[src/rtl/prog_loader_if.sv]
// rtl/prog_loader_if.sv - byte-stream handshake bundle feeding the program loader
//
// in_valid : source has a byte on in_byte
// in_ready : loader accepts the byte on this posedge
// in_byte  : stream byte
// master = byte source, slave = loader
interface prog_loader_if;
    logic       in_valid;
    logic       in_ready;
    logic [7:0] in_byte;

    modport master (output in_valid, output in_byte, input in_ready);
    modport slave  (input in_valid, input in_byte, output in_ready);
endinterface

[src/rtl/prog_loader.sv]
// rtl/prog_loader.sv - framed byte-stream program loader writing 16-bit words into RAM
//
// clk, rst_n           : clock, synchronous active-low reset
// in_s                 : byte stream (in_valid/in_ready/in_byte)
// ram_addr/ram_wdata   : registered write address/data, stable during the write cycle
// ram_cs/ram_we/ram_oe : RAM strobes; cs/we high for exactly one cycle per word, oe tied 0
// busy                 : loader owns the RAM port
// cpu_start/start_pc   : one-cycle start pulse and entry PC after a good checksum
// done/err             : sticky success / failure flags
module prog_loader #(
    parameter int ADDR_WIDTH = 12,
    parameter int DATA_WIDTH = 16
) (
    input  logic                  clk,
    input  logic                  rst_n,
    prog_loader_if.slave          in_s,
    output logic [ADDR_WIDTH-1:0] ram_addr,
    output logic [DATA_WIDTH-1:0] ram_wdata,
    output logic                  ram_cs,
    output logic                  ram_we,
    output logic                  ram_oe,
    output logic                  busy,
    output logic                  cpu_start,
    output logic [ADDR_WIDTH-1:0] start_pc,
    output logic                  done,
    output logic                  err
);

    typedef enum logic [3:0] {
        S_ADDR_HI, S_ADDR_LO, S_CNT_HI, S_CNT_LO,
        S_DATA_HI, S_DATA_LO, S_WRITE, S_CSUM,
        S_DONE, S_ERR
    } state_t;

    state_t                state_q, state_d;
    logic [7:0]            addr_hi_q;
    logic [7:0]            cnt_hi_q;
    logic [7:0]            data_hi_q;
    logic [7:0]            xor_q;
    logic [15:0]           remaining_q;
    logic [ADDR_WIDTH-1:0] load_addr_q;
    logic [ADDR_WIDTH-1:0] wr_ptr_q;
    logic                  accept;
    logic [15:0]           addr_full;
    logic [15:0]           cnt_full;

    assign addr_full = {addr_hi_q, in_s.in_byte};
    assign cnt_full  = {cnt_hi_q, in_s.in_byte};
    assign accept    = in_s.in_valid && in_s.in_ready;

    always_comb begin
        state_d     = state_q;
        in_s.in_ready = 1'b0;
        ram_cs      = 1'b0;
        ram_we      = 1'b0;
        ram_oe      = 1'b0;
        busy        = 1'b1;
        case (state_q)
            S_ADDR_HI: begin
                in_s.in_ready = rst_n;
                if (accept) state_d = S_ADDR_LO;
            end
            S_ADDR_LO: begin
                in_s.in_ready = rst_n;
                if (accept) state_d = in_s.in_byte[0] ? S_ERR : S_CNT_HI;
            end
            S_CNT_HI: begin
                in_s.in_ready = rst_n;
                if (accept) state_d = S_CNT_LO;
            end
            S_CNT_LO: begin
                in_s.in_ready = rst_n;
                if (accept) state_d = (cnt_full == 16'd0) ? S_CSUM : S_DATA_HI;
            end
            S_DATA_HI: begin
                in_s.in_ready = rst_n;
                if (accept) state_d = S_DATA_LO;
            end
            S_DATA_LO: begin
                in_s.in_ready = rst_n;
                if (accept) state_d = S_WRITE;
            end
            S_WRITE: begin
                ram_cs  = 1'b1;
                ram_we  = 1'b1;
                state_d = (remaining_q == 16'd1) ? S_CSUM : S_DATA_HI;
            end
            S_CSUM: begin
                in_s.in_ready = rst_n;
                if (accept) state_d = (in_s.in_byte == xor_q) ? S_DONE : S_ERR;
            end
            S_DONE:  busy = 1'b0;
            S_ERR:   busy = 1'b0;
            default: state_d = S_ADDR_HI;
        endcase
    end

    always_ff @(posedge clk) begin
        if (!rst_n) begin
            state_q     <= S_ADDR_HI;
            addr_hi_q   <= '0;
            cnt_hi_q    <= '0;
            data_hi_q   <= '0;
            xor_q       <= '0;
            remaining_q <= '0;
            load_addr_q <= '0;
            wr_ptr_q    <= '0;
            ram_addr    <= '0;
            ram_wdata   <= '0;
            cpu_start   <= 1'b0;
            start_pc    <= '0;
            done        <= 1'b0;
            err         <= 1'b0;
        end else begin
            state_q   <= state_d;
            cpu_start <= 1'b0;

            // Checksum restarts at the frame head; the CSUM byte itself is excluded.
            if (state_q == S_ADDR_HI)
                xor_q <= accept ? in_s.in_byte : 8'h00;
            else if (accept && state_q != S_CSUM)
                xor_q <= xor_q ^ in_s.in_byte;

            if (accept) begin
                case (state_q)
                    S_ADDR_HI: addr_hi_q <= in_s.in_byte;
                    S_ADDR_LO: begin
                        load_addr_q <= addr_full[ADDR_WIDTH-1:0];
                        wr_ptr_q    <= addr_full[ADDR_WIDTH-1:0];
                    end
                    S_CNT_HI:  cnt_hi_q    <= in_s.in_byte;
                    S_CNT_LO:  remaining_q <= cnt_full;
                    S_DATA_HI: data_hi_q   <= in_s.in_byte;
                    S_DATA_LO: begin
                        ram_addr  <= wr_ptr_q;
                        ram_wdata <= {data_hi_q, in_s.in_byte};
                    end
                    default: ;
                endcase
            end

            if (state_q == S_WRITE) begin
                wr_ptr_q    <= wr_ptr_q + ADDR_WIDTH'(2);
                remaining_q <= remaining_q - 16'd1;
            end

            if (state_d == S_DONE && state_q != S_DONE) begin
                cpu_start <= 1'b1;
                done      <= 1'b1;
                start_pc  <= load_addr_q;
            end

            if (state_d == S_ERR && state_q != S_ERR)
                err <= 1'b1;
        end
    end

endmodule

[src/flat_wrapper.sv]
// flat-port wrapper written by rule: the top's interface ports become plain ports
module prog_loader_flat 
#(
    parameter int ADDR_WIDTH = 12,
    parameter int DATA_WIDTH = 16
)
  (clk, rst_n, ram_addr, ram_wdata, ram_cs, ram_we, ram_oe, busy, cpu_start, start_pc, done, err, in_s_in_valid, in_s_in_byte, in_s_in_ready);
  prog_loader_if in_s_i ();
  input  logic clk;
  input  logic rst_n;
  output logic [ADDR_WIDTH-1:0] ram_addr;
  output logic [DATA_WIDTH-1:0] ram_wdata;
  output logic ram_cs;
  output logic ram_we;
  output logic ram_oe;
  output logic busy;
  output logic cpu_start;
  output logic [ADDR_WIDTH-1:0] start_pc;
  output logic done;
  output logic err;
  input wire logic [$bits(in_s_i.in_valid)-1:0] in_s_in_valid;
  input wire logic [$bits(in_s_i.in_byte)-1:0] in_s_in_byte;
  output wire logic [$bits(in_s_i.in_ready)-1:0] in_s_in_ready;
  assign in_s_i.in_valid = in_s_in_valid;
  assign in_s_i.in_byte = in_s_in_byte;
  assign in_s_in_ready = in_s_i.in_ready;
  prog_loader #(.ADDR_WIDTH(ADDR_WIDTH), .DATA_WIDTH(DATA_WIDTH)) u_core (.clk(clk), .rst_n(rst_n), .in_s(in_s_i), .ram_addr(ram_addr), .ram_wdata(ram_wdata), .ram_cs(ram_cs), .ram_we(ram_we), .ram_oe(ram_oe), .busy(busy), .cpu_start(cpu_start), .start_pc(start_pc), .done(done), .err(err));
endmodule
[config.mk]
export PLATFORM = ihp-sg13g2
export DESIGN_NAME = prog_loader_flat
export DESIGN_NICKNAME = d
export VERILOG_FILES = /design/src/rtl/prog_loader_if.sv /design/src/rtl/prog_loader.sv /design/src/flat_wrapper.sv
export SDC_FILE = /design/constraint.sdc
export NUM_CORES = 1
export LEC_CHECK = 0
export ABC_CLOCK_PERIOD_IN_PS = 2100
export BUFFER_PORTS_ARGS = -buffer_cell sg13g2_buf_2
export CORE_ASPECT_RATIO = 1.75
export CORE_MARGIN = 20
export CORE_UTILIZATION = 42
export CTS_BUF_LIST = sg13g2_buf_2
export DETAILED_ROUTE_END_ITERATION = 6
export PLACE_DENSITY = 0.7
export SYNTH_ARGS = -nofsm -noshare
export SYNTH_HDL_FRONTEND = slang
export SYNTH_SLANG_ARGS = --single-unit
[constraint.sdc]
create_clock -name clk -period 2.1 [get_ports clk]
set_clock_uncertainty 0.2 [all_clocks]
set_input_delay 0.21 -clock clk [delete_from_list [all_inputs] [get_ports clk]]
set_output_delay 0.21 -clock clk [all_outputs]
set_load 0.01 [all_outputs]
==> Yosys cells after proc, flatten, opt, wreduce, memory -nomap -nowiden <==
Cells that the tools add are included.
Widths: inputs -> output; s select.
{ "classes": {"eq_ne": 16, "reduce_logical": 19, "addsub": 2, "n_mux": 25, "n_bitwise": 1} }
{ "ops": {"columns": ["operator", "n"], "rows": [
  ["$mux 16", 3],
  ["$mux 12", 3],
  ["$pmux 4 s9", 1],
  ["$mux 4", 8],
  ["$mux 8", 3],
  ["$eq 16x1->1 const B", 1],
  ["$eq 4x3->1 const B", 4],
  ["$eq 4x4->1 const B", 4],
  ["$logic_not 16->1", 1],
  ["$sub 16x1->16 const B", 1],
  ["$reduce_and 2->1", 7],
  ["$add 12x2->12 const B", 1],
  ["$eq 4x2->1 const B", 2],
  ["$eq 8x8->1", 1],
  ["$ne 4x4->1 const B", 2],
  ["$reduce_bool 2->1", 4],
  ["$xor 8x8->8", 1],
  ["$reduce_or 7->1", 1],
  ["$mux 1", 5],
  ["$eq 4x1->1 const B", 1],
  ["$logic_and 1x1->1", 4],
  ["$logic_not 4->1", 1],
  ["$mux 2", 2],
  ["$ne 4x3->1 const B", 1],
  ["$reduce_or 2->1", 1]
]} }
{ "word_totals": {"regBits": 115} }

==> Depth between registers and ports, before layout <==
Gate-level depths: netlist of run 1.
{ "depth": {"depth_word": 9, "ltp_mapped": 9} }

==> Least setup slack after synthesis of run 1 <==
OpenSTA, ideal clock, no wires.
{ "synth_path": {"kind": "input port to flip-flop", "from": "input in_s_in_byte[4]", "to": "register u_core.start_pc[6]", "arrival_time_ns": 1.218, "slack_ns": 0.554, "stages": 8, "setup_time_ns": 0.129, "required_ns": 1.771, "path_buffers": 2, "path_cell_list": "buf_16 > xor2_1 > nor4_2 > a21oi_2 > nor4_2 > buf_8 > nand2b_1 > a21oi_2"} }
{ "synth_between": {"elab_chain_len": 6} }
{ "synth_rtl": {"columns": ["element", "line", "source"], "rows": [
  ["start: declaration", "flat_wrapper.sv:22", "input wire logic [$bits(in_s_i.in_byte)-1:0] in_s_in_byte;"],
  ["$logic_not 16->1 or $eq 8x8->1 (tied branches)", "prog_loader.sv:73, prog_loader.sv:90", null],
  ["$mux 2 or $mux 1 (tied branches)", "prog_loader.sv:73, prog_loader.sv:90", null],
  ["$mux 4 (on tied branches)", "prog_loader.sv:73, prog_loader.sv:90", null],
  ["$pmux 4 s9 *", "prog_loader.sv:58", "case (state_q)"],
  ["$eq 4x4->1 *", "prog_loader.sv:147", "if (state_d == S_DONE && state_q != S_DONE) begin"],
  ["$logic_and 1x1->1 *", "prog_loader.sv:147", null],
  ["end signal: assignment", "prog_loader.sv:150", "start_pc <= load_addr_q;"],
  ["end: declaration", "prog_loader.sv:24", "output logic [ADDR_WIDTH-1:0] start_pc,"]
]} }
Every way passes the cells marked *; elsewhere a longest branch is shown, timed or not.
A chain may end at the register's enable or synchronous reset.

==> Worst setup path in the final report of run 1 <==
{ "layout_path": {"from": "register u_core.state_q[1]", "to": "output ram_we"} }
{ "layout_between": {"elab_chain_len": 2} }
{ "layout_rtl": {"columns": ["element", "line", "source"], "rows": [
  ["start: declaration", "prog_loader.sv:35", "state_t state_q, state_d;"],
  ["start signal: assignment", "prog_loader.sv:115", "state_q <= state_d;"],
  ["$eq 4x3->1", "prog_loader.sv:58", null],
  ["$mux 1", "prog_loader.sv:58", null],
  ["end: declaration", "flat_wrapper.sv:14", "output logic ram_we;"]
]} }
Every way passes these cells.

==> flow_results.org, run 1 <==
** Run status
- The flow ran to the end, but the final reports show violations.
- The final reports fail on fanout limit.

** Detailed routing
- Detailed routing inserted a total of ~5200 vias.
- In this run, the number of DRC markers left after iteration 0 of detailed routing was between 300 and 400.
- Mean number of vias per cell :: about 5.7
- Post-route DRC :: 0
- Antenna Violating Nets Remaining :: 0
- After detailed routing, the average wire length per cell comes to roughly 24 um.
- Final routed wirelength across all metal layers :: about 21000 um
- Detailed Routing Iterations Pass 1 :: 4

** Worst setup path
- The worst setup path is launched from a register.
- The startpoint identified for the worst register-to-register timing path is u_core.state_q[3]$_SDFF_PN0_.
- The worst register-to-register path has a setup slack of about 0.37 ns.
- In this run the worst path has a maximum fanout of 7.
- Crit Path Class :: register to output pin
- Capturing element type of the critical path :: output pin
- STA puts the critical path data arrival time at roughly 1.5 ns.
- At the worst endpoint, the required time is between 1.5 and 2 ns.
- End of the worst register-to-register path :: u_core.wr_ptr_q[5]$_SDFFE_PN0P_
- Depth of the worst register-to-register path :: 7

** Timing
- Count of pins over their slew limit :: 0
- Total setup violations reported at the end of the flow :: 0
- Relative slew slack :: between 80% and 90%
- The number of max-fanout violations in the final report came to 1.
- Slew at the pin with the worst max-slew slack :: 0.4292 ns
- Achievable clock frequency :: roughly 0.53 GHz
- Dividing the final minimum period by the clock period gives 90.40%.
- Final number of hold-violating endpoints :: 0
- Setup repair after global routing left no endpoint under its margin.
- Time the worst path needs with I/O delays and setup :: 1.898 ns
- After routing, the total negative slack on setup checks comes to 0 ns.

** Placed design
- Detailed placement finished with a half-perimeter wire length of ~16000 um.
- Global placer's final weighted congestion :: 0.4770
- In this run the tool buffered the top-level ports with 57 buffer cells.

** Clock network
- Clock H-tree levels :: 5
- Number of setup buffers added after CTS :: 0
- CTS resizes :: 0
- Counting every sink on the clock net gives 115.
- Clock latency at the later pin of the worst-skew pair :: approximately 0.43 ns
- Clock tree from TritonCTS :: done
- CTS Root Cell :: buf_2
- After clock tree synthesis, the clock-pin slew on the worst setup and hold paths is 0.05 ns.
- Buffers inserted during clock tree synthesis total 49.
- Post-CTS Hold Buffers :: 8
- Maximum root-to-sink buffer count :: 3

** Min path
- The path with the worst hold slack has its endpoint at u_core.cnt_hi_q[2]$_SDFFE_PN0P_.
- The min-delay analysis places its worst path in the category input pin to register.
- Startpoint of the most critical hold path :: in_s_in_byte[2]
- Worst hold stages :: 4

** Pwr
- Overall power consumption after layout is estimated at between 4 and 5 mW.
- Across the VDD grid, the largest voltage drop is just over 6 mV.
- Leakage component of the power :: about 800 nW
- Cell area power density :: ~340 nW/um^2

** Global routing
- The first global-routing pass estimated between 30000 and 40000 um of wire.
- The number of global-route vias before repair is 4997.
- Antenna violations before repair :: 0
- Global routing consumed, over all layers together, roughly 7.3% of the routing resources.
- Entering global routing, the biggest net connects 17 pins.
- Remaining Overflow, GRT :: 0

** Synthesis
- Synthesis-stage register bit count :: 115
- In this run the mean area of a mapped cell was 16.47 sq um.
- Sequential elements use a little over half of the synthesized area.
- Sorting the synthesized cells by area gives the leading types as dfrbpq_1, a21oi_1, nand2_1, nand2b_1, nor2_1.
- Number of distinct library cells after synthesis :: 43
- The cell count after synthesis came out at between 600 and 700.
- Synth area leader :: dfrbpq_1
- Fraction of post-synthesis cell area in the top cell type by area :: around 53%
- Synth Flop Type :: dfrbpq_1
- For this run, the number of Yosys warnings is 1.
- The mapped netlist covers 10720 sq um.

** Die
- The region available for standard cell placement spans about 25000 sq um.
- Number of top-level pins :: 59
- Overall die width :: roughly 160 um
- Initial core utilization :: about 43%
- Die outline height :: approximately 250 um
- After floorplanning, the core was divided into 55 placement rows.
- Well-tap cell count :: 0
- The die covers just over 40000 sq um.

** Cells and area
- Of the cells placed in the final design, the portion with a size suffix greater than 1 is roughly 16%.
- Fill cells :: between 1500 and 2000
- Number of nets at the end of the flow :: approximately 910
- Count of inserted antenna diode cells :: 0
- In the layout the commonest cells are dfrbpq_1, tiehi, buf_2.
- Area growth, synth to finish :: 18.15%

** Run
- Max capacitance violation total :: 0
==> registers in the layout, indices dropped and copies added, names as in the netlist <==
| signal | flops |
|---|---|
| u_core.err | 1 |
| u_core.xor_q | 8 |
| u_core.data_hi_q | 8 |
| u_core.start_pc | 12 |
| u_core.done | 1 |
| u_core.remaining_q | 16 |
| u_core.addr_hi_q | 4 |
| u_core.load_addr_q | 12 |
| u_core.ram_wdata | 16 |
| u_core.wr_ptr_q | 12 |
| u_core.cnt_hi_q | 8 |
| u_core.state_q | 4 |
| u_core.ram_addr | 12 |
| u_core.cpu_start | 1 |
==> cell type report <==
type	count	area, sq um	share of cell area, %
Clock buffer	49	444.5	3.508
Clock inverter	13	70.76	0.5584
Inverter	13	78.02	0.6157
Multi-Input combinational cell	468	4402	34.74
Sequential cell	115	5634	44.46
Tie cell	116	841.9	6.644
Timing Repair Buffer	138	1201	9.479
==> report_power, final <==
group | internal (mW) | switching (mW)
registers | 2.99 | 0.0209
logic | 0.0800 | 0.157
clock network | 0.475 | 0.594
total | 3.55 | 0.772
==> critical path, cell delays in order, from the launching register on <==
cell	delay (ns)
dfrbpq_1	0.23
nand2b_1	0.19
or2_1	0.16
inv_1	0.15
buf_1	0.21
buf_2	0.13
==> worst max-delay path by stage <==
stage                            startpoint                              end  slack, ns  cells after the start
2_1_floorplan               in_s_in_byte[4]  u_core.start_pc[6]$_SDFFE_PN0P_       0.55                      8
3_3_place_gp                in_s_in_byte[2]  u_core.start_pc[6]$_SDFFE_PN0P_       0.38                      8
3_5_place_dp                in_s_in_byte[2]  u_core.start_pc[9]$_SDFFE_PN0P_       0.34                      8
4_1_cts        u_core.state_q[1]$_SDFF_PN0_                           ram_we       0.18                      5
5_1_grt        u_core.state_q[1]$_SDFF_PN0_                           ram_we       0.04                      5
6_report       u_core.state_q[1]$_SDFF_PN0_                           ram_we       0.20                      5
==> metal layers <==
metal / share of wire (%) / routed length [um] / vias up / GRT usage [%]
Metal1: - / - / 2704 / -
Metal2: 59 / 12650 / 2359 / 21.72
Metal3: 36 / 7767 / 177 / 8.969
Metal4: 4.9 / 1049 / 2 / 0
Metal5: 0.047 / 10 / - / 0
==> logic make-up (layout without fill, tap and decap cells) <==
family,Yosys count,after routing,share of synthesized area (%)
buffers and inverters,66,213,6.294
XOR/XNOR,10,10,1.353
multiplexers,2,2,0.3553
other,2,116,0.1353
flip-flops,115,115,52.53
AO/OA/AOI/OAI,167,167,15.44
AND/OR/NAND/NOR,289,289,23.89
==> stage by stage <==
step	util, %	hold slack (ns)	setup WS (ns)	instance area (sq um)	std cells
2_1_floorplan	-	0.07146	0.5537	11550	765
6_report	50.59	0.04309	0.2016	12670	912
4_1_cts	50.53	0.005976	0.1779	12660	911
5_1_grt	50.59	0.02789	0.04304	12670	912
3_3_place_gp	47.95	0.08009	0.3760	12010	841
3_5_place_dp	47.95	0.08286	0.3406	12010	841
==> cell usage after synthesis, types with 5 or more instances <==
cell / instances
nand2_1: 88
nand2b_1: 68
a21oi_2: 9
dfrbpq_1: 115
or2_1: 5
and2_1: 13
buf_8: 6
nor4_1: 7
a21oi_1: 109
nand3_1: 10
nor2_1: 35
buf_2: 18
nand2_2: 12
nor3_1: 27
a22oi_1: 8
buf_1: 22
nor4_2: 5
o21ai_1: 26
inv_1: 11
xor2_1: 9
a221oi_1: 13
(Power assumes the default switching activity.)
==> run 2, diff against run 1 <==
Settings changed: CELL_PAD_IN_SITES_DETAIL_PLACEMENT set to 1, CELL_PAD_IN_SITES_GLOBAL_PLACEMENT set to 2, CORE_UTILIZATION 42 to 41, PLACE_DENSITY 0.7 to 0.93.
==> run 2 against run 1 <==
The flow still finishes with violations (fanout limit); worst hold slack worse by 0.016 ns; worst setup slack lost 0.033 ns; critical path depth grew 1; clock power is essentially flat; sequential power about the same; total power increased by 0.44%; core utilization is 0.62 points lower; die area up 1.9%; register-to-register slack got worse by 0.15 ns; first-iteration DRC count grew 19%.
==> flow_results.org, run 2 (same netlist as run 1, synthesis figures left out) <==
** Global routing
- Antenna violations before repair :: 0
- The number of global-route vias before repair came to between 5000 and 6000.
- Maximum number of pins on one net before global-route repair :: 17
- The first global-routing pass estimated about 38000 um of wire.
- Overall fraction of global-route tracks in use :: 8.277%
- Remaining Overflow, GRT :: 0

** Die
- Total number of placement rows :: 55
- Initial core utilization :: between 40% and 50%
- Area enclosed by the die boundary :: 41210 sq um
- During tapcell insertion the tool placed 0 well taps.
- In this run the horizontal extent of the chip is between 150 and 200 um.
- The region available for standard cell placement spans around 25000 sq um.
- Die outline height :: 254.0 um
- Pin placement for this block handled about 60 I/O pins.

** Clock network
- Number of buffers created by CTS :: 49
- TritonCTS built the clock tree.
- Clock slew at the register clock pins of the worst setup and hold paths :: ~0.05 ns
- Clock latency at the later pin of the worst-skew pair :: 0.42 ns
- The cell sitting at the root of the clock tree is a buf_2.
- The longest clock path from root to sink contains 3 buffers.
- The clock tree synthesis step divided the H-tree into 5 levels.
- CTS saw 115 sinks.

** Cells and area
- Count of inserted antenna diode cells :: 0
- The area growth from synthesis to layout is 18.10%.
- Final Core Density :: approximately 50%
- Fill cells :: approximately 1800
- Fin cells :: 909
- In the final design database the tool counted 909 nets.
- Final Cell Area :: 12670 sq um
- The post-route netlist has 16.17% of its cells at a drive strength greater than 1.
- Most used cells in the layout excluding fill and tap cells :: dfrbpq_1, tiehi, buf_2
- Largest registers :: u_core.ram_wdata: 16 flops, u_core.remaining_q: 16 flops

** Worst setup path
- In this run the worst setup path begins at u_core.state_q[0]$_SDFF_PN0_.
- The most numerous cell type found on the critical path is buf_1.
- Kind of start point of the critical path :: register
- Crit Path Class :: register to output pin
- Among cell families on the critical path, the largest total delay comes from buffers and inverters.
- Master of the slowest instance on the critical path :: dfrbpq_1
- Worst EP required :: about 1.7 ns
- The worst setup path is captured at an output pin.
- For the worst flop-to-flop path, the logic depth is 7.
- Critical Path, Cell by Cell :: buf_1 > nand2b_2 > or2_2 > inv_2 > buf_1 > buf_2
- The endpoint identified for the worst register-to-register timing path is u_core.remaining_q[3]$_SDFFE_PN0P_.
- Max Fanout on Critical Path :: 7
- The worst register-to-register path begins at u_core.state_q[3]$_SDFF_PN0_.
- Biggest cell delay along the critical path :: 0.23 ns
- R2r setup slk :: about 0.22 ns
- Data arrives at the worst endpoint at around 1.5 ns.
- The number of buffers and inverters on the critical path is 4.

** Timing
- Adding up every negative setup slack in the final design gives 0 ns.
- Slew at the pin with the worst max-slew slack :: ~0.50 ns
- Headroom to the max-slew limit came out at ~80%.
- The number of max-fanout violations in the final report is 1.
- Total setup violations reported at the end of the flow :: 0
- Final worst-path cycle share :: between 90% and 100%
- Hold is met by between 0.02 and 0.03 ns.
- The final-report hold violation count came to 0.
- Derived from the worst setup path, the maximum achievable clock frequency is ~0.52 GHz.
- Worst setup margin :: roughly 0.17 ns
- The final-report max-slew violation count was 0.
- Setup repair after global routing left no endpoint under its margin.
- Time the worst path needs with I/O delays and setup :: just under 2 ns

** Placed design
- At the end of routability-driven placement, the weighted congestion stood at approximately 0.49.
- Worst setup slack after placement :: around 0.16 ns
- Half-perimeter wire length after detailed placement :: just under 20000 um
- DP Cell Count :: 838
- In this run the cell area measured after placement is between 10000 and 15000 sq um.
- Number of port buffers :: 57

** Detailed routing
- DRC marker count from the first detailed-route iteration :: 382
- Antenna Violating Nets Remaining :: 0
- For this run, design rule violations remaining after detail routing come to 0.
- The routed layout has between 5000 and 6000 vias.
- Routed length per placed instance :: between 20 and 30 um
- Detailed Routing Iterations Pass 1 :: 4
- Final routed wirelength across all metal layers :: 24800 um
- After detailed routing, the Metal3 layer carries between 8000 and 9000 um of wire.
- DRT Metal2 WL :: 15120 um
- Mean number of vias per cell :: between 5 and 6
- Detailed routing placed a total of between 1500 and 2000 um of wire on Metal4.

** Pwr
- Per report_power, the sequential group accounts for 69.5% of the total.
- Of the total power, combinational logic draws around 5.6%.
- Switch Pwr :: between 700 and 800 uW
- Maximum vdd ir drop :: between 6 and 7 mV
- Cell area power density :: between 300 and 400 nW/um^2
- Of the total power, the share spent switching nets is 18.31%.
- Power Total :: around 4.3 mW
- Part of the power in the clock network :: between 20 and 30%
- The internal power of the cells totals about 3.5 mW.
- The analysis attributes to cell leakage a power of ~740 nW.

** Run status
- The run finished, with violations left.
- Violated checks :: fanout limit

** Min path
- The worst hold path begins at in_s_in_byte[6].
- Type of the most critical hold path :: input pin to register
- Along the worst hold path, the cell count comes to 4.
- Endpoint of the worst hold-timing path :: u_core.load_addr_q[6]$_SDFFE_PN0P_

** Run
- Max-cap violations in this run came to 0.
[run 2: changes by cell type in the layout (fill, tap and decap cells not counted), sizes merged]
cell / previous run / this run
buf: 178 / 177
dlygate4sd3: 9 / 7
[run 2: per-layer routing]
metal	global-route usage, %	up-vias	part of all wire (%)
Metal1	-	2696	-
Metal2	24.88	2417	61
Metal3	9.578	146	33
Metal4	0.4692	0	6.4
Metal5	0	-	0
[run 2: layout make-up]
class                           count  area [sq um]  area share, %
Sequential cell                   115          5634          44.48
Multi-Input combinational cell    468          4409          34.81
Timing Repair Buffer              135          1187          9.368
Tie cell                          116         841.9          6.647
Clock buffer                       49         444.5          3.510
Inverter                           13         79.83         0.6303
Clock inverter                     13         70.76         0.5587
[run 2: power groups by stage]
stage               clock (mW)  combinational (mW)  sequential [mW]
global route              1.20               0.270             3.01
global placement             0               0.217             3.06
floorplan                    0               0.173             3.05
finish                    1.08               0.241             3.01
CTS                       1.09               0.234             3.01
detailed placement           0               0.226             3.06
[run 2: worst register-to-register path, stage delays in order (launching register included)]
cell      delay (ns)
dfrbpq_1        0.25
nand3b_1        0.27
buf_1           0.20
nor3_1          0.31
nor2_1          0.21
a21o_1          0.15
a221oi_1        0.12
nor2_1          0.05
[run 2: worst max path at each step]
| stage | end | depth (start not counted) |
|---|---|---|
| 4_1_cts | ram_we | 6 |
| 3_5_place_dp | u_core.start_pc[5]$_SDFFE_PN0P_ | 10 |
| 6_report | ram_we | 6 |
| 3_3_place_gp | u_core.start_pc[11]$_SDFFE_PN0P_ | 9 |
| 5_1_grt | ram_we | 6 |
| 2_1_floorplan | u_core.start_pc[6]$_SDFFE_PN0P_ | 8 |
[run 2: timing repair]
action | in CTS | in global routing
hold buffers | 6 | 1
pin swaps | 0 | 1
gates resized for setup | 2 | 2
hold endpoints to repair | 14 | 3
endpoints found under the setup margin | 2 | 2
setup buffers | 1 | 1
